## src/rtl/smart_vending_machine_mp_if.sv

```systemverilog
// Request/response bundle between the coin/select/refill front end and the
// multi-product vending controller. The controller takes the slave side.
interface smart_vending_machine_mp_if #(
    parameter int DATA_W  = 8,
    parameter int SEL_W   = 2,
    parameter int STOCK_W = 4
);
    logic               coin_valid;
    logic [DATA_W-1:0]  coin_value;
    logic               select_valid;
    logic [SEL_W-1:0]   product_select;
    logic               cancel;
    logic               buy_more;
    logic               refill_valid;
    logic [SEL_W-1:0]   refill_sel;
    logic [STOCK_W-1:0] refill_qty;

    logic               dispense;
    logic [SEL_W-1:0]   dispensed_product;
    logic [DATA_W-1:0]  change;
    logic               change_valid;
    logic               insufficient;
    logic               sold_out;
    logic               coin_reject;
    logic [DATA_W-1:0]  credit;
    logic               busy;

    modport master (
        output coin_valid, coin_value, select_valid, product_select, cancel,
               buy_more, refill_valid, refill_sel, refill_qty,
        input  dispense, dispensed_product, change, change_valid, insufficient,
               sold_out, coin_reject, credit, busy
    );

    modport slave (
        input  coin_valid, coin_value, select_valid, product_select, cancel,
               buy_more, refill_valid, refill_sel, refill_qty,
        output dispense, dispensed_product, change, change_valid, insufficient,
               sold_out, coin_reject, credit, busy
    );
endinterface

```

## src/rtl/smart_vending_machine_mp.sv

```systemverilog
// Multi-product vending controller: accumulates credit, checks stock and
// price, dispenses with change, supports buy_more, cancel/timeout refund
// and per-product stock refill. All outputs are registered.
module smart_vending_machine_mp #(
    parameter int                            DATA_W       = 8,
    parameter int                            NUM_PRODUCTS = 4,
    parameter int                            SEL_W        = 2,
    parameter logic [NUM_PRODUCTS*DATA_W-1:0] PRICE_LIST  = {8'd100, 8'd75, 8'd50, 8'd25},
    parameter int                            STOCK_W      = 4,
    parameter int                            INIT_STOCK   = 5,
    parameter int                            TIMEOUT_CYC  = 255
) (
    input  logic                     clk,
    input  logic                     reset_n,
    smart_vending_machine_mp_if.slave bus
);
    localparam int TMR_W = (TIMEOUT_CYC > 0) ? $clog2(TIMEOUT_CYC + 1) : 1;
    localparam logic [STOCK_W:0] STOCK_MAX = {1'b0, {STOCK_W{1'b1}}};

    typedef enum logic [2:0] {
        S_IDLE, S_COLLECT, S_CHECK, S_DISPENSE, S_CHANGE, S_REFUND
    } state_t;

    state_t              r_state;
    logic [DATA_W-1:0]   r_credit;
    logic [SEL_W-1:0]    r_sel;
    logic [TMR_W-1:0]    r_timer;
    logic [STOCK_W-1:0]  r_stock [NUM_PRODUCTS];

    logic                r_dispense;
    logic [SEL_W-1:0]    r_dispensed_product;
    logic [DATA_W-1:0]   r_change;
    logic                r_change_valid;
    logic                r_insufficient;
    logic                r_sold_out;
    logic                r_coin_reject;
    logic                r_busy;

    logic [DATA_W-1:0]   w_price_tbl [NUM_PRODUCTS];
    logic [STOCK_W-1:0]  w_stock_next [NUM_PRODUCTS];
    logic [DATA_W-1:0]   w_price;
    logic [DATA_W-1:0]   w_remain;
    logic [DATA_W:0]     w_coin_sum;
    logic                w_busy_state;
    logic                w_coin_ok;
    logic                w_sel_ok;
    logic                w_timeout_hit;
    logic [STOCK_W-1:0]  w_stock_sel;

    // Per-product price slices and next-stock values (decrement on dispense,
    // saturating refill; both may hit the same product in one cycle).
    generate
        for (genvar gi = 0; gi < NUM_PRODUCTS; gi++) begin : g_prod
            logic            w_dec;
            logic            w_add;
            logic [STOCK_W:0] w_sum;
            assign w_price_tbl[gi] = PRICE_LIST[gi*DATA_W +: DATA_W];
            assign w_dec = (r_state == S_DISPENSE) && (r_sel == SEL_W'(gi));
            assign w_add = bus.refill_valid && (bus.refill_sel == SEL_W'(gi));
            assign w_sum = {1'b0, r_stock[gi]}
                         + (w_add ? {1'b0, bus.refill_qty} : {(STOCK_W+1){1'b0}})
                         - {{STOCK_W{1'b0}}, w_dec};
            assign w_stock_next[gi] = (w_sum > STOCK_MAX) ? {STOCK_W{1'b1}} : w_sum[STOCK_W-1:0];
        end
    endgenerate

    assign w_price       = w_price_tbl[r_sel];
    assign w_remain      = r_credit - w_price;
    assign w_stock_sel   = r_stock[r_sel];
    assign w_coin_sum    = {1'b0, r_credit} + {1'b0, bus.coin_value};
    assign w_busy_state  = (r_state == S_CHECK) || (r_state == S_DISPENSE) ||
                           (r_state == S_CHANGE) || (r_state == S_REFUND);
    // A coin only lands when nothing higher-priority is happening and it fits.
    assign w_coin_ok     = bus.coin_valid && !bus.cancel && !bus.select_valid &&
                           !w_busy_state && !w_coin_sum[DATA_W];
    assign w_sel_ok      = 32'(bus.product_select) < 32'(NUM_PRODUCTS);
    assign w_timeout_hit = (TIMEOUT_CYC != 0) && (r_timer == TMR_W'(TIMEOUT_CYC - 1));

    // Stock counters: reload on reset, otherwise take the combined update.
    always_ff @(posedge clk or negedge reset_n) begin
        if (!reset_n) begin
            for (int i = 0; i < NUM_PRODUCTS; i++) r_stock[i] <= STOCK_W'(INIT_STOCK);
        end else begin
            for (int i = 0; i < NUM_PRODUCTS; i++) r_stock[i] <= w_stock_next[i];
        end
    end

    // Main controller FSM with registered pulse outputs.
    always_ff @(posedge clk or negedge reset_n) begin
        if (!reset_n) begin
            r_state             <= S_IDLE;
            r_credit            <= '0;
            r_sel               <= '0;
            r_timer             <= '0;
            r_dispense          <= 1'b0;
            r_dispensed_product <= '0;
            r_change            <= '0;
            r_change_valid      <= 1'b0;
            r_insufficient      <= 1'b0;
            r_sold_out          <= 1'b0;
            r_coin_reject       <= 1'b0;
            r_busy              <= 1'b0;
        end else begin
            r_dispense          <= 1'b0;
            r_dispensed_product <= '0;
            r_change            <= '0;
            r_change_valid      <= 1'b0;
            r_insufficient      <= 1'b0;
            r_sold_out          <= 1'b0;
            r_coin_reject       <= bus.coin_valid && !w_coin_ok;
            r_timer             <= '0;
            case (r_state)
                S_IDLE: begin
                    // cancel with no credit does nothing and still wins priority
                    if (!bus.cancel) begin
                        if (bus.select_valid) begin
                            if (w_sel_ok) begin
                                r_sel   <= bus.product_select;
                                r_state <= S_CHECK;
                                r_busy  <= 1'b1;
                            end
                        end else if (w_coin_ok) begin
                            r_credit <= w_coin_sum[DATA_W-1:0];
                            if (w_coin_sum != '0) r_state <= S_COLLECT;
                        end
                    end
                end
                S_COLLECT: begin
                    if (bus.cancel || (!bus.select_valid && !w_coin_ok && w_timeout_hit)) begin
                        r_state        <= S_REFUND;
                        r_change       <= r_credit;
                        r_change_valid <= 1'b1;
                        r_busy         <= 1'b1;
                    end else if (bus.select_valid) begin
                        if (w_sel_ok) begin
                            r_sel   <= bus.product_select;
                            r_state <= S_CHECK;
                            r_busy  <= 1'b1;
                        end
                    end else if (w_coin_ok) begin
                        r_credit <= w_coin_sum[DATA_W-1:0];
                    end else if (TIMEOUT_CYC != 0) begin
                        r_timer <= r_timer + TMR_W'(1);
                    end
                end
                S_CHECK: begin
                    if (w_stock_sel == '0) begin
                        r_sold_out <= 1'b1;
                        r_state    <= (r_credit != '0) ? S_COLLECT : S_IDLE;
                        r_busy     <= 1'b0;
                    end else if (r_credit < w_price) begin
                        r_insufficient <= 1'b1;
                        r_state        <= (r_credit != '0) ? S_COLLECT : S_IDLE;
                        r_busy         <= 1'b0;
                    end else begin
                        r_state             <= S_DISPENSE;
                        r_dispense          <= 1'b1;
                        r_dispensed_product <= r_sel;
                    end
                end
                S_DISPENSE: begin
                    r_credit <= w_remain;
                    if (bus.buy_more && (w_remain != '0)) begin
                        r_state <= S_COLLECT;
                        r_busy  <= 1'b0;
                    end else begin
                        r_state        <= S_CHANGE;
                        r_change       <= w_remain;
                        r_change_valid <= 1'b1;
                    end
                end
                S_CHANGE, S_REFUND: begin
                    r_credit <= '0;
                    r_state  <= S_IDLE;
                    r_busy   <= 1'b0;
                end
                default: begin
                    r_credit <= '0;
                    r_state  <= S_IDLE;
                    r_busy   <= 1'b0;
                end
            endcase
        end
    end

    assign bus.dispense          = r_dispense;
    assign bus.dispensed_product = r_dispensed_product;
    assign bus.change            = r_change;
    assign bus.change_valid      = r_change_valid;
    assign bus.insufficient      = r_insufficient;
    assign bus.sold_out          = r_sold_out;
    assign bus.coin_reject       = r_coin_reject;
    assign bus.credit            = r_credit;
    assign bus.busy              = r_busy;
endmodule

```

## src/flat_wrapper.sv

```systemverilog
// flat-port wrapper written by rule: the top's interface ports become plain ports
module smart_vending_machine_mp_flat 
#(
    parameter int                            DATA_W       = 8,
    parameter int                            NUM_PRODUCTS = 4,
    parameter int                            SEL_W        = 2,
    parameter logic [NUM_PRODUCTS*DATA_W-1:0] PRICE_LIST  = {8'd100, 8'd75, 8'd50, 8'd25},
    parameter int                            STOCK_W      = 4,
    parameter int                            INIT_STOCK   = 5,
    parameter int                            TIMEOUT_CYC  = 255
)
  (clk, reset_n, bus_coin_valid, bus_coin_value, bus_select_valid, bus_product_select, bus_cancel, bus_buy_more, bus_refill_valid, bus_refill_sel, bus_refill_qty, bus_dispense, bus_dispensed_product, bus_change, bus_change_valid, bus_insufficient, bus_sold_out, bus_coin_reject, bus_credit, bus_busy);
  smart_vending_machine_mp_if #(.DATA_W(DATA_W), .SEL_W(SEL_W), .STOCK_W(STOCK_W)) bus_i ();
  input  logic clk;
  input  logic reset_n;
  input wire logic [$bits(bus_i.coin_valid)-1:0] bus_coin_valid;
  input wire logic [$bits(bus_i.coin_value)-1:0] bus_coin_value;
  input wire logic [$bits(bus_i.select_valid)-1:0] bus_select_valid;
  input wire logic [$bits(bus_i.product_select)-1:0] bus_product_select;
  input wire logic [$bits(bus_i.cancel)-1:0] bus_cancel;
  input wire logic [$bits(bus_i.buy_more)-1:0] bus_buy_more;
  input wire logic [$bits(bus_i.refill_valid)-1:0] bus_refill_valid;
  input wire logic [$bits(bus_i.refill_sel)-1:0] bus_refill_sel;
  input wire logic [$bits(bus_i.refill_qty)-1:0] bus_refill_qty;
  output wire logic [$bits(bus_i.dispense)-1:0] bus_dispense;
  output wire logic [$bits(bus_i.dispensed_product)-1:0] bus_dispensed_product;
  output wire logic [$bits(bus_i.change)-1:0] bus_change;
  output wire logic [$bits(bus_i.change_valid)-1:0] bus_change_valid;
  output wire logic [$bits(bus_i.insufficient)-1:0] bus_insufficient;
  output wire logic [$bits(bus_i.sold_out)-1:0] bus_sold_out;
  output wire logic [$bits(bus_i.coin_reject)-1:0] bus_coin_reject;
  output wire logic [$bits(bus_i.credit)-1:0] bus_credit;
  output wire logic [$bits(bus_i.busy)-1:0] bus_busy;
  assign bus_i.coin_valid = bus_coin_valid;
  assign bus_i.coin_value = bus_coin_value;
  assign bus_i.select_valid = bus_select_valid;
  assign bus_i.product_select = bus_product_select;
  assign bus_i.cancel = bus_cancel;
  assign bus_i.buy_more = bus_buy_more;
  assign bus_i.refill_valid = bus_refill_valid;
  assign bus_i.refill_sel = bus_refill_sel;
  assign bus_i.refill_qty = bus_refill_qty;
  assign bus_dispense = bus_i.dispense;
  assign bus_dispensed_product = bus_i.dispensed_product;
  assign bus_change = bus_i.change;
  assign bus_change_valid = bus_i.change_valid;
  assign bus_insufficient = bus_i.insufficient;
  assign bus_sold_out = bus_i.sold_out;
  assign bus_coin_reject = bus_i.coin_reject;
  assign bus_credit = bus_i.credit;
  assign bus_busy = bus_i.busy;
  smart_vending_machine_mp #(.DATA_W(DATA_W), .NUM_PRODUCTS(NUM_PRODUCTS), .SEL_W(SEL_W), .PRICE_LIST(PRICE_LIST), .STOCK_W(STOCK_W), .INIT_STOCK(INIT_STOCK), .TIMEOUT_CYC(TIMEOUT_CYC)) u_core (.clk(clk), .reset_n(reset_n), .bus(bus_i));
endmodule
```

## config.mk

```make
export PLATFORM = ihp-sg13g2
export DESIGN_NAME = smart_vending_machine_mp_flat
export DESIGN_NICKNAME = d
export VERILOG_FILES = /design/src/rtl/smart_vending_machine_mp_if.sv /design/src/rtl/smart_vending_machine_mp.sv /design/src/flat_wrapper.sv
export SDC_FILE = /design/constraint.sdc
export NUM_CORES = 1
export LEC_CHECK = 0
export ABC_AREA = 1
export BUFFER_PORTS_ARGS = -buffer_cell sg13g2_buf_4
export CAP_MARGIN = 40
export CORE_MARGIN = 20
export CORE_UTILIZATION = 54
export DETAILED_ROUTE_END_ITERATION = 16
export GPL_ROUTABILITY_DRIVEN = 0
export PLACE_DENSITY = 0.76
export SLEW_MARGIN = 25
export SYNTH_ARGS = -nofsm -noshare
export SYNTH_HDL_FRONTEND = slang
export SYNTH_SLANG_ARGS = --single-unit
```

## constraint.sdc

```tcl
create_clock -name clk -period 2.4 [get_ports clk]
set_clock_uncertainty 0.15 [all_clocks]
set_input_delay 0.12 -clock clk [delete_from_list [all_inputs] [get_ports clk]]
set_output_delay 0.12 -clock clk [all_outputs]
set_load 0.03 [all_outputs]
```

; ---- Yosys cells after proc, flatten, opt, wreduce, memory -nomap -nowiden
; Cells that the tools add are included.
[classes]
n_eq_ne = 19
n_lt_le_gt_ge = 6
add_sub_neg = 11
n_reduce_logical = 37
bitwise = 2
muxes = 62
[ops]
columns = operator, n
row1 = 8-bit two-way mux, 12
row2 = 4-bit two-way mux, 10
row3 = 8-bit one-hot mux with 4 select lines, 1
row4 = 3-bit two-way mux, 9
row5 = 4-bit by 5-bit adder with 5-bit output, 4
row6 = 5-bit by 4-bit greater-than comparator with 1-bit output (second input constant), 4
row7 = 5-bit by 1-bit subtractor with 5-bit output, 4
row8 = 1-bit two-way mux, 17
row9 = 8-bit binary-select mux with 2-bit select, 1
row10 = 1-bit logical AND, 16
row11 = 8-bit one-hot mux with 2 select lines, 1
row12 = 8-bit nonzero test, 2
row13 = 2-bit two-way mux, 6
row14 = 3-bit one-hot mux with 4 select lines, 1
row15 = 8-bit by 8-bit adder with 9-bit output, 1
row16 = 3-bit by 2-bit != test with 1-bit output (second input constant), 3
row17 = 3-bit AND reduction, 3
row18 = 9-bit nonzero test, 1
row19 = 8-bit by 1-bit adder with 8-bit output (second input constant), 1
row20 = 4-bit binary-select mux with 2-bit select, 1
row21 = 2-bit == test (second input constant), 4
row22 = 8-bit == test (second input constant), 1
row23 = 8-bit < comparator, 1
row24 = 8-bit subtractor, 1
row25 = 19 further kinds, 32
[word_totals]
wordCells = 153
register_bits = 53
input_bits = 23
output_inout_bits = 24

; ---- Logic depth before layout (Yosys ltp)
; Gate-level depths: netlist (run 1).
[logic_depth]
word_depth = 13
mapped_depth = 20
mapped_depth_nobuf = 19

; ---- Worst setup path before layout (run 1)
; Ideal clock, no wire load.
[synth_path]
path_type = reg2reg
startpoint = register u_core.r_credit[0] (netlist: u_core.bus.credit[0])
endpoint = register u_core.r_busy (netlist: u_core.bus.busy)
path_buffers = 2
required_ns = 2.132
path_stages_with_launch = 19
period_less_slack_ns = 1.774
setup_slack_ns = 0.626
arrival_time_ns = 1.506
setup_ns = 0.118
cell_sequence = dfrbpq_1 -> buf_8 -> nand2_2 -> o21ai_1 -> nand2_1 -> nand2b_1 -> nand3_1 -> nand2b_1 -> nand2_1 -> a21oi_2 -> nand2b_1 -> nand2_2 -> nand2_1 -> nand2_1 -> nand2_2 -> buf_4 -> nand2_1 -> nand3_1 -> nand2_1
[synth_via]
elab_chain_len = 9
word_cells_on_any_way = 16
classes_between = add/sub: 2 / order compare: 1 / eq/ne: 2 / mux: 2 / reduce/logical: 9
[synth_lines]
columns = element, line
row1 = from (decl), smart_vending_machine_mp.sv:25  ; logic [DATA_W-1:0] r_credit;
row2 = from (signal assigned), smart_vending_machine_mp.sv:123  ; r_credit <= w_coin_sum[DATA_W-1:0];
row3 = from (signal assigned), smart_vending_machine_mp.sv:141  ; r_credit <= w_coin_sum[DATA_W-1:0];
row4 = from (signal assigned), smart_vending_machine_mp.sv:162  ; r_credit <= w_remain;
row5 = 8-bit by 8-bit adder with 9-bit output, smart_vending_machine_mp.sv:70  ; assign w_coin_sum = {1'b0, r_credit} + {1'b0, bus.coin_value};
row6 = 1-bit zero test, smart_vending_machine_mp.sv:75  ; !w_busy_state && !w_coin_sum[DATA_W];
row7 = 1-bit logical AND, smart_vending_machine_mp.sv:75
row8 = 1-bit zero test, smart_vending_machine_mp.sv:129  ; if (bus.cancel || (!bus.select_valid && !w_coin_ok && w_timeout_hit)) begin
row9 = 1-bit logical AND (2 in a row), smart_vending_machine_mp.sv:129
row10 = 1-bit logical OR, smart_vending_machine_mp.sv:129
row11 = 1-bit two-way mux, smart_vending_machine_mp.sv:129
row12 = 1-bit one-hot mux with 4 select lines, smart_vending_machine_mp.sv:112  ; case (r_state)
row13 = to (signal assigned), smart_vending_machine_mp.sv:120  ; r_busy <= 1'b1;
row14 = to (signal assigned), smart_vending_machine_mp.sv:133  ; r_busy <= 1'b1;
row15 = to (signal assigned), smart_vending_machine_mp.sv:138  ; r_busy <= 1'b1;
row16 = to (decl), smart_vending_machine_mp.sv:37  ; logic r_busy;
; Parallel ways exist; a longest one is shown, timed or not.
; A chain may end at the register's enable or synchronous reset.

; ---- Worst setup path after layout (run 1)
[layout_path]
startpoint = register u_core.r_credit[0] (netlist: u_core.bus.credit[0])
endpoint = register u_core.r_change[1] (netlist: u_core.bus.change[1])
[layout_via]
elab_chain_len = 9
word_cells_on_any_way = 13
classes_between = add/sub: 2 / mux: 3 / reduce/logical: 8
[layout_lines]
columns = element, line
row1 = 8-bit by 8-bit adder with 9-bit output, smart_vending_machine_mp.sv:70
row2 = 1-bit zero test, smart_vending_machine_mp.sv:75
row3 = 1-bit logical AND, smart_vending_machine_mp.sv:75
row4 = 1-bit zero test, smart_vending_machine_mp.sv:129
row5 = 1-bit logical AND (2 in a row), smart_vending_machine_mp.sv:129
row6 = 1-bit logical OR, smart_vending_machine_mp.sv:129
row7 = 8-bit two-way mux, smart_vending_machine_mp.sv:129
row8 = 8-bit one-hot mux with 2 select lines *, smart_vending_machine_mp.sv:112
row9 = to (signal assigned), smart_vending_machine_mp.sv:131  ; r_change <= r_credit;
row10 = to (signal assigned), smart_vending_machine_mp.sv:168  ; r_change <= w_remain;
row11 = to (decl), smart_vending_machine_mp.sv:32  ; logic [DATA_W-1:0] r_change;
; Every way passes the cells marked *; elsewhere a longest branch is shown, timed or not.

==> results of run 1 <==
[registers in the layout, summed over array words and instances (netlist names)]
register	count
u_core.bus.busy	1
u_core.bus.change	8
u_core.bus.change_valid	1
u_core.bus.coin_reject	1
u_core.bus.credit	8
u_core.bus.dispense	1
u_core.bus.dispensed_product	2
u_core.bus.insufficient	1
u_core.bus.sold_out	1
u_core.r_sel	2
u_core.r_state	3
u_core.r_stock	16
u_core.r_timer	8
[layer usage]
metal / GRT usage [%] / wire length (um) / vias up
Metal1: - / - / 1718
Metal4: 0 / 312 / 0
Metal3: 10.8 / 4810 / 50
Metal2: 19.2 / 6250 / 1353
Metal5: 0 / 0 / -
[stage by stage]
| stage | total power [mW] | area, um^2 | std cells | setup slack, ns | utilization [%] |
|---|---|---|---|---|---|
| 6_report | 4.02 | 7440 | 550 | 0.387 | 63.9 |
| 5_1_grt | 4.30 | 7440 | 550 | 0.154 | 63.9 |
| 4_1_cts | 4.03 | 7440 | 550 | 0.383 | 63.9 |
| 3_5_place_dp | 3.69 | 7190 | 532 | 0.394 | 61.8 |
| 3_3_place_gp | 3.64 | 7190 | 532 | 0.458 | 61.8 |
| 2_1_floorplan | 3.25 | 6570 | 484 | 0.626 | - |
[how the worst max path moves through the flow]
stage                                    start                   end  slack (ns)  cells past startpoint
after floorplan           u_core.bus.credit[0]       u_core.bus.busy        0.63                     18
after CTS                 u_core.bus.credit[0]  u_core.bus.change[1]        0.38                     15
after global placement    u_core.bus.credit[0]  u_core.bus.change[2]        0.46                     15
after global routing      u_core.bus.credit[0]  u_core.bus.change[1]        0.15                     15
final                     u_core.bus.credit[0]  u_core.bus.change[1]        0.39                     15
after detailed placement     bus_refill_sel[0]     u_core.r_stock[0]        0.39                     15
[kinds of logic after synthesis]
| logic type | share of synthesized area [%] |
|---|---|
| compound gates | 10.6 |
| xor+xnor | 11.1 |
| buf+inv | 7.49 |
| flops | 39.5 |
| simple gates | 31.4 |
[final cells by class]
class                      instances  area, um^2
fill                             613        4200
multi-input combinational        362        3480
sequential                        53        2600
timing repair buffer              64         855
inverter                          59         359
clock buffer                       9         131
clock inverter                     3        16.3
[power breakdown]
group	internal [mW]	switching, mW
sequential	1.59	0.182
combinational	0.787	1.13
clock	0.142	0.184
total	2.52	1.49
[worst reg2reg max path: stages, from the launching register on]
cell and delay (ns):
dfrbpq_1 0.28, nand2_2 0.10, o21ai_1 0.18, nand2_1 0.08, nand2b_1 0.06, nand3_1 0.07
nand2b_1 0.05, nand2_1 0.10, a21oi_2 0.10, nand2b_1 0.09, nand2_2 0.07, nand2_1 0.07
nand2_1 0.08, nand2_2 0.10, buf_1 0.18, o21ai_1 0.13
[Yosys cell counts]
master | instances | share of area, %
or2_1 | 1 | 0.14
buf_1 | 4 | 0.44
nand2b_1 | 12 | 1.7
nor3_1 | 17 | 2.3
xnor2_1 | 24 | 5.3
nor3_2 | 7 | 1.7
dfrbpq_1 | 53 | 40
a221oi_1 | 1 | 0.22
nand3_1 | 31 | 4.3
xor2_1 | 26 | 5.7
a21oi_2 | 4 | 0.88
and2_1 | 10 | 1.4
inv_4 | 5 | 0.83
buf_8 | 3 | 1.1
a21o_2 | 1 | 0.22
inv_2 | 6 | 0.66
nand4_1 | 3 | 0.50
o21ai_1 | 35 | 4.8
buf_4 | 1 | 0.22
a21o_1 | 8 | 1.5
nor4_1 | 3 | 0.50
nand2_1 | 82 | 9.1
nor2_1 | 49 | 5.4
buf_2 | 2 | 0.28
nor2_2 | 3 | 0.50
inv_1 | 48 | 4.0
nor2b_1 | 11 | 1.5
a22oi_1 | 3 | 0.50
nand2_2 | 14 | 2.3
a21oi_1 | 17 | 2.3
[placed cells by master (no fill, tap or decap)]
| cell | count |
|---|---|
| xor2_1 | 26 |
| a21oi_2 | 4 |
| nor2_1 | 49 |
| nand2b_1 | 12 |
| a221oi_1 | 1 |
| nor3_2 | 7 |
| nor3_1 | 17 |
| nor2b_1 | 11 |
| o21ai_1 | 35 |
| buf_4 | 55 |
| nor2_2 | 3 |
| or2_1 | 1 |
| nand2_1 | 82 |
| buf_2 | 1 |
| dfrbpq_1 | 53 |
| a21oi_1 | 17 |
| inv_1 | 51 |
| xnor2_1 | 24 |
| a21o_2 | 1 |
| inv_2 | 6 |
| a21o_1 | 8 |
| nand4_1 | 3 |
| nand3_1 | 31 |
| nor4_1 | 3 |
| dlygate4sd3_1 | 6 |
| nand2_2 | 14 |
| buf_1 | 11 |
| and2_1 | 10 |
| inv_4 | 5 |
| a22oi_1 | 3 |
==> results_dict.tcl, run 1 <==
set metrics [dict create \
    critical_path.most_common_cell "nand2_1" \
    cts_tree "done" \
    post_route_cells_drive_above_1_share_pct 17.5 \
    grt_pass1_vias 3168 \
    ir_worst_vdd_mv 7.57 \
    start_kind "flip-flop" \
    worst_pin_slew_ns 0.329 \
    crit_family "simple AND/OR/NAND/NOR gates" \
    wl_mm 11.4 \
    worst-path-max-fanout 8 \
    criticalPathCategory "flip-flop to flip-flop" \
    drc 0 \
    portBuffers 46 \
    syn_avg_cell_area_um2 13.6 \
    grt-ovfl-total 0 \
    reg2reg_from "u_core.bus.credit[0]" \
    first_pass_iters 4 \
    cts_root_buffer "buf_4" \
    taps 0 \
    ant_nets 0 \
    viasPerCell 5.67 \
    p_leak_nw 306 \
    fmax_ghz 0.497 \
    critPathMaxStageDelay_ns 0.28 \
    grt_pass1_wl_mm 18.9 \
    min_path_type "primary input to flip-flop" \
    crit_arrival_ns 1.96 \
    rows 28 \
    p_per_area_nw_per_um2 540 \
    core-area_um2 11600 \
    run_status "finished clean" \
    seq_area_frac_synth_pct 39.5 \
    cp.required_ns 2.34 \
    post-route-period-util_pct 83.9 \
    hp-start "bus_coin_value[0]" \
    whs_ns 0.0483 \
    num-nets-final 572 \
    min_period_ns 2.01 \
    clockBufferDepth 2 \
    slew_headroom_pct 86.9 \
    ctsHtreeMaxLevel 3 \
    area_growth_pct 13.2 \
    initial_utilization_pct 56.4 \
    clk_latency_ns 0.24 \
    vias 3121 \
    cts_buffers 9 \
    worst-r2r-cell-count 15 \
    endpoint_kind "flip-flop" \
    rsz0062_at_grt "false" \
    tns_ns 0 \
    r2r_setup_slack_ns 0.39 \
    postCtsSetupBuffers 0 \
    hold_viol 0 \
    grt_max_degree 9 \
    ys_types 30 \
    hold_path_end "u_core.bus.credit[0]" \
    cts_resized 0 \
    cp_slowest_cell "dfrbpq_1" \
    antenna_found_initial 0 \
    drv_fanout 0 \
    syn_nets 507 \
    antennaDiodeCount 0 \
    dieHeight_um 150 \
    synthesis.area_um2 6570 \
    grt_usage_pct 7.26 \
    path_cells "nand2_2 -> o21ai_1 -> nand2_1 -> nand2b_1 -> nand3_1 -> nand2b_1 -> nand2_1 -> a21oi_2 -> nand2b_1 -> nand2_2 -> nand2_1 -> nand2_1 -> nand2_2 -> buf_1 -> o21ai_1" \
    holdPathStages 4 \
    r2r-end "u_core.bus.change[1]" \
    drt_iter0_drc 148 \
    syn_inst 484 \
    wl_per_cell_um 20.7 \
    ctsHoldBuffers 6 \
    ys_warn_count 1 \
    cp.buffers_inverters 1 \
    clkSinkCount 53 \
    io-pin-count 47 \
    die_w_um 150 \
    ys_ff_latch 53 \
    cap_viol_max_count 0 \
    clkTransAtPathRegs_ns 0.04 \
    dp_hpwl_mm 9.37 \
    setup_violations 0 \
    die-area_um2 22600 \
    slew_viol_final 0 \
]
Note: power is estimated with default switching activity, not from simulation.
==> inputs of run 2 (changes only) <==
==> constraint.sdc (replaced) <==
create_clock -name clk -period 2.1 [get_ports clk]
set_clock_uncertainty 0.15 [all_clocks]
set_input_delay 0.105 -clock clk [delete_from_list [all_inputs] [get_ports clk]]
set_output_delay 0.105 -clock clk [all_outputs]
set_load 0.03 [all_outputs]
==> results_dict.tcl, run 2 (synthesis gave the netlist of run 1 again) <==
set metrics [dict create \
    die-area_um2 22600 \
    comb_power_share_pct 48.1 \
    antennaDiodeCount 0 \
    cts_tree "done" \
    io-pin-count 47 \
    worst-path-max-fanout 8 \
    grt-ovfl-total 0 \
    viasPerCell 5.79 \
    first_pass_iters 4 \
    grt_max_degree 9 \
    final_cell_mix "82 x nand2_1, 55 x buf_4, 51 x inv_1, 51 x dfrbpq_1, 49 x nor2_1" \
    drt_iter0_drc 209 \
    ctsHtreeMaxLevel 3 \
    p_sw_mw 1.74 \
    endpoint_kind "flip-flop" \
    die_w_um 150 \
    portBuffers 46 \
    largest_reg_flops 16 \
    place_area_um2 7230 \
    p_leak_nw 298 \
    num-nets-final 577 \
    wl_mm 11.9 \
    p_per_area_nw_per_um2 619 \
    drv_fanout 0 \
    ant_nets 0 \
    criticalPathCategory "flip-flop to flip-flop" \
    grt_pass1_wl_mm 19.6 \
    taps 0 \
    fmax_ghz 0.531 \
    slew_viol_final 0 \
    tns_ns 0 \
    start_kind "flip-flop" \
    r2r_setup_slack_ns 0.22 \
    dieHeight_um 150 \
    switching_share_pct 37.5 \
    grt_pass1_vias 3303 \
    post_route_cells_drive_above_1_share_pct 18.2 \
    largest_register "u_core.r_stock" \
    dp_hpwl_mm 9.76 \
    cts_root_buffer "buf_4" \
    hold_viol 0 \
    clockBufferDepth 2 \
    ir_worst_vdd_mv 11.1 \
    min_period_ns 1.88 \
    antenna_found_initial 0 \
    power_frac_seq_pct 43.7 \
    drc 0 \
    post-route-period-util_pct 89.6 \
    run_status "finished clean" \
    clk_latency_ns 0.24 \
    postCtsSetupBuffers 0 \
    grt_usage_pct 7.61 \
    finalPower_mw 4.64 \
    mostFrequentLayoutCell "nand2_1" \
    min_path_type "primary input to flip-flop" \
    cap_viol_max_count 0 \
    design_area_um2 7490 \
    cts_buffers 9 \
    worst_pin_slew_ns 0.249 \
    clkTransAtPathRegs_ns 0.05 \
    crit_arrival_ns 1.83 \
    p_clk_share_pct 8.2 \
    clkSinkCount 53 \
    rsz0062_at_grt "false" \
    slew_headroom_pct 90.1 \
    cp.required_ns 2.05 \
    initial_utilization_pct 56.4 \
    area_growth_pct 14.0 \
    vias 3216 \
    rows 28 \
    internal-power_mw 2.90 \
    setup_violations 0 \
    wl_per_cell_um 21.4 \
    core-area_um2 11600 \
]
-- run 2: critical path, stage by stage (launching register included) --
cell	delay, ns
dfrbpq_1	0.23
nor2_1	0.07
o21ai_1	0.16
nand2_1	0.08
nand2b_1	0.06
nand3_1	0.08
nand2b_1	0.05
nand2_1	0.10
a21oi_2	0.10
nand2b_1	0.08
nand2_2	0.06
nand2_1	0.06
nand2_1	0.09
nand2_2	0.10
buf_1	0.17
o21ai_1	0.12
-- run 2: path summary, 6_finish.rpt --
kind                                                   endpoint  depth (start not counted)                  from
worst max-delay path                       u_core.bus.change[5]                         15  u_core.bus.credit[1]
max in group asynchronous                  u_core.bus.credit[1]                          5               reset_n
worst min-delay path                            u_core.bus.busy                          5      bus_select_valid
worst min register to register                u_core.r_timer[0]                          1     u_core.r_timer[0]
min in group asynchronous       u_core.bus.dispensed_product[0]                          2               reset_n
worst max register to register             u_core.bus.change[5]                         15  u_core.bus.credit[1]
-- run 2: layer usage --
layer	vias up	routed length (um)	share of wire, %	global-route usage (%)
Metal2	1422	6430	54	19.7
Metal5	-	0	0	0
Metal4	0	391	3.3	0
Metal1	1729	-	-	-
Metal3	65	5060	43	11.7
-- run 2: repair_timing --
action,CTS,global route
setup endpoints to repair,0,16
hold buffers,6,0
gates resized for setup,0,4
endpoints found under the hold margin,9,0
-- run 2: cell type report --
class	instances	area, um^2
clock buffer	9	131
clock inverter	3	16.3
fill	621	4150
inverter	59	359
multi-input combinational	362	3490
sequential	53	2600
timing repair buffer	69	893
-- run 2: metrics by stage --
stage               setup slack, ns  hold slack (ns)  cells  utilization [%]
floorplan                     0.326           0.0366    484                -
global placement              0.188            0.126    537             62.1
detailed placement            0.152            0.122    537             62.1
CTS                           0.129           0.0426    555             64.2
global route                0.00912           0.0506    555             64.4
finish                        0.218           0.0584    555             64.4
-- run 2: power groups by stage --
stage,combinational [mW],sequential [mW],clock (mW)
after CTS,2.21,2.03,0.392
after floorplan,1.64,2.08,0
after detailed placement,2.20,2.04,0
after global routing,2.47,2.06,0.428
after global placement,2.14,2.04,0
final,2.23,2.03,0.379
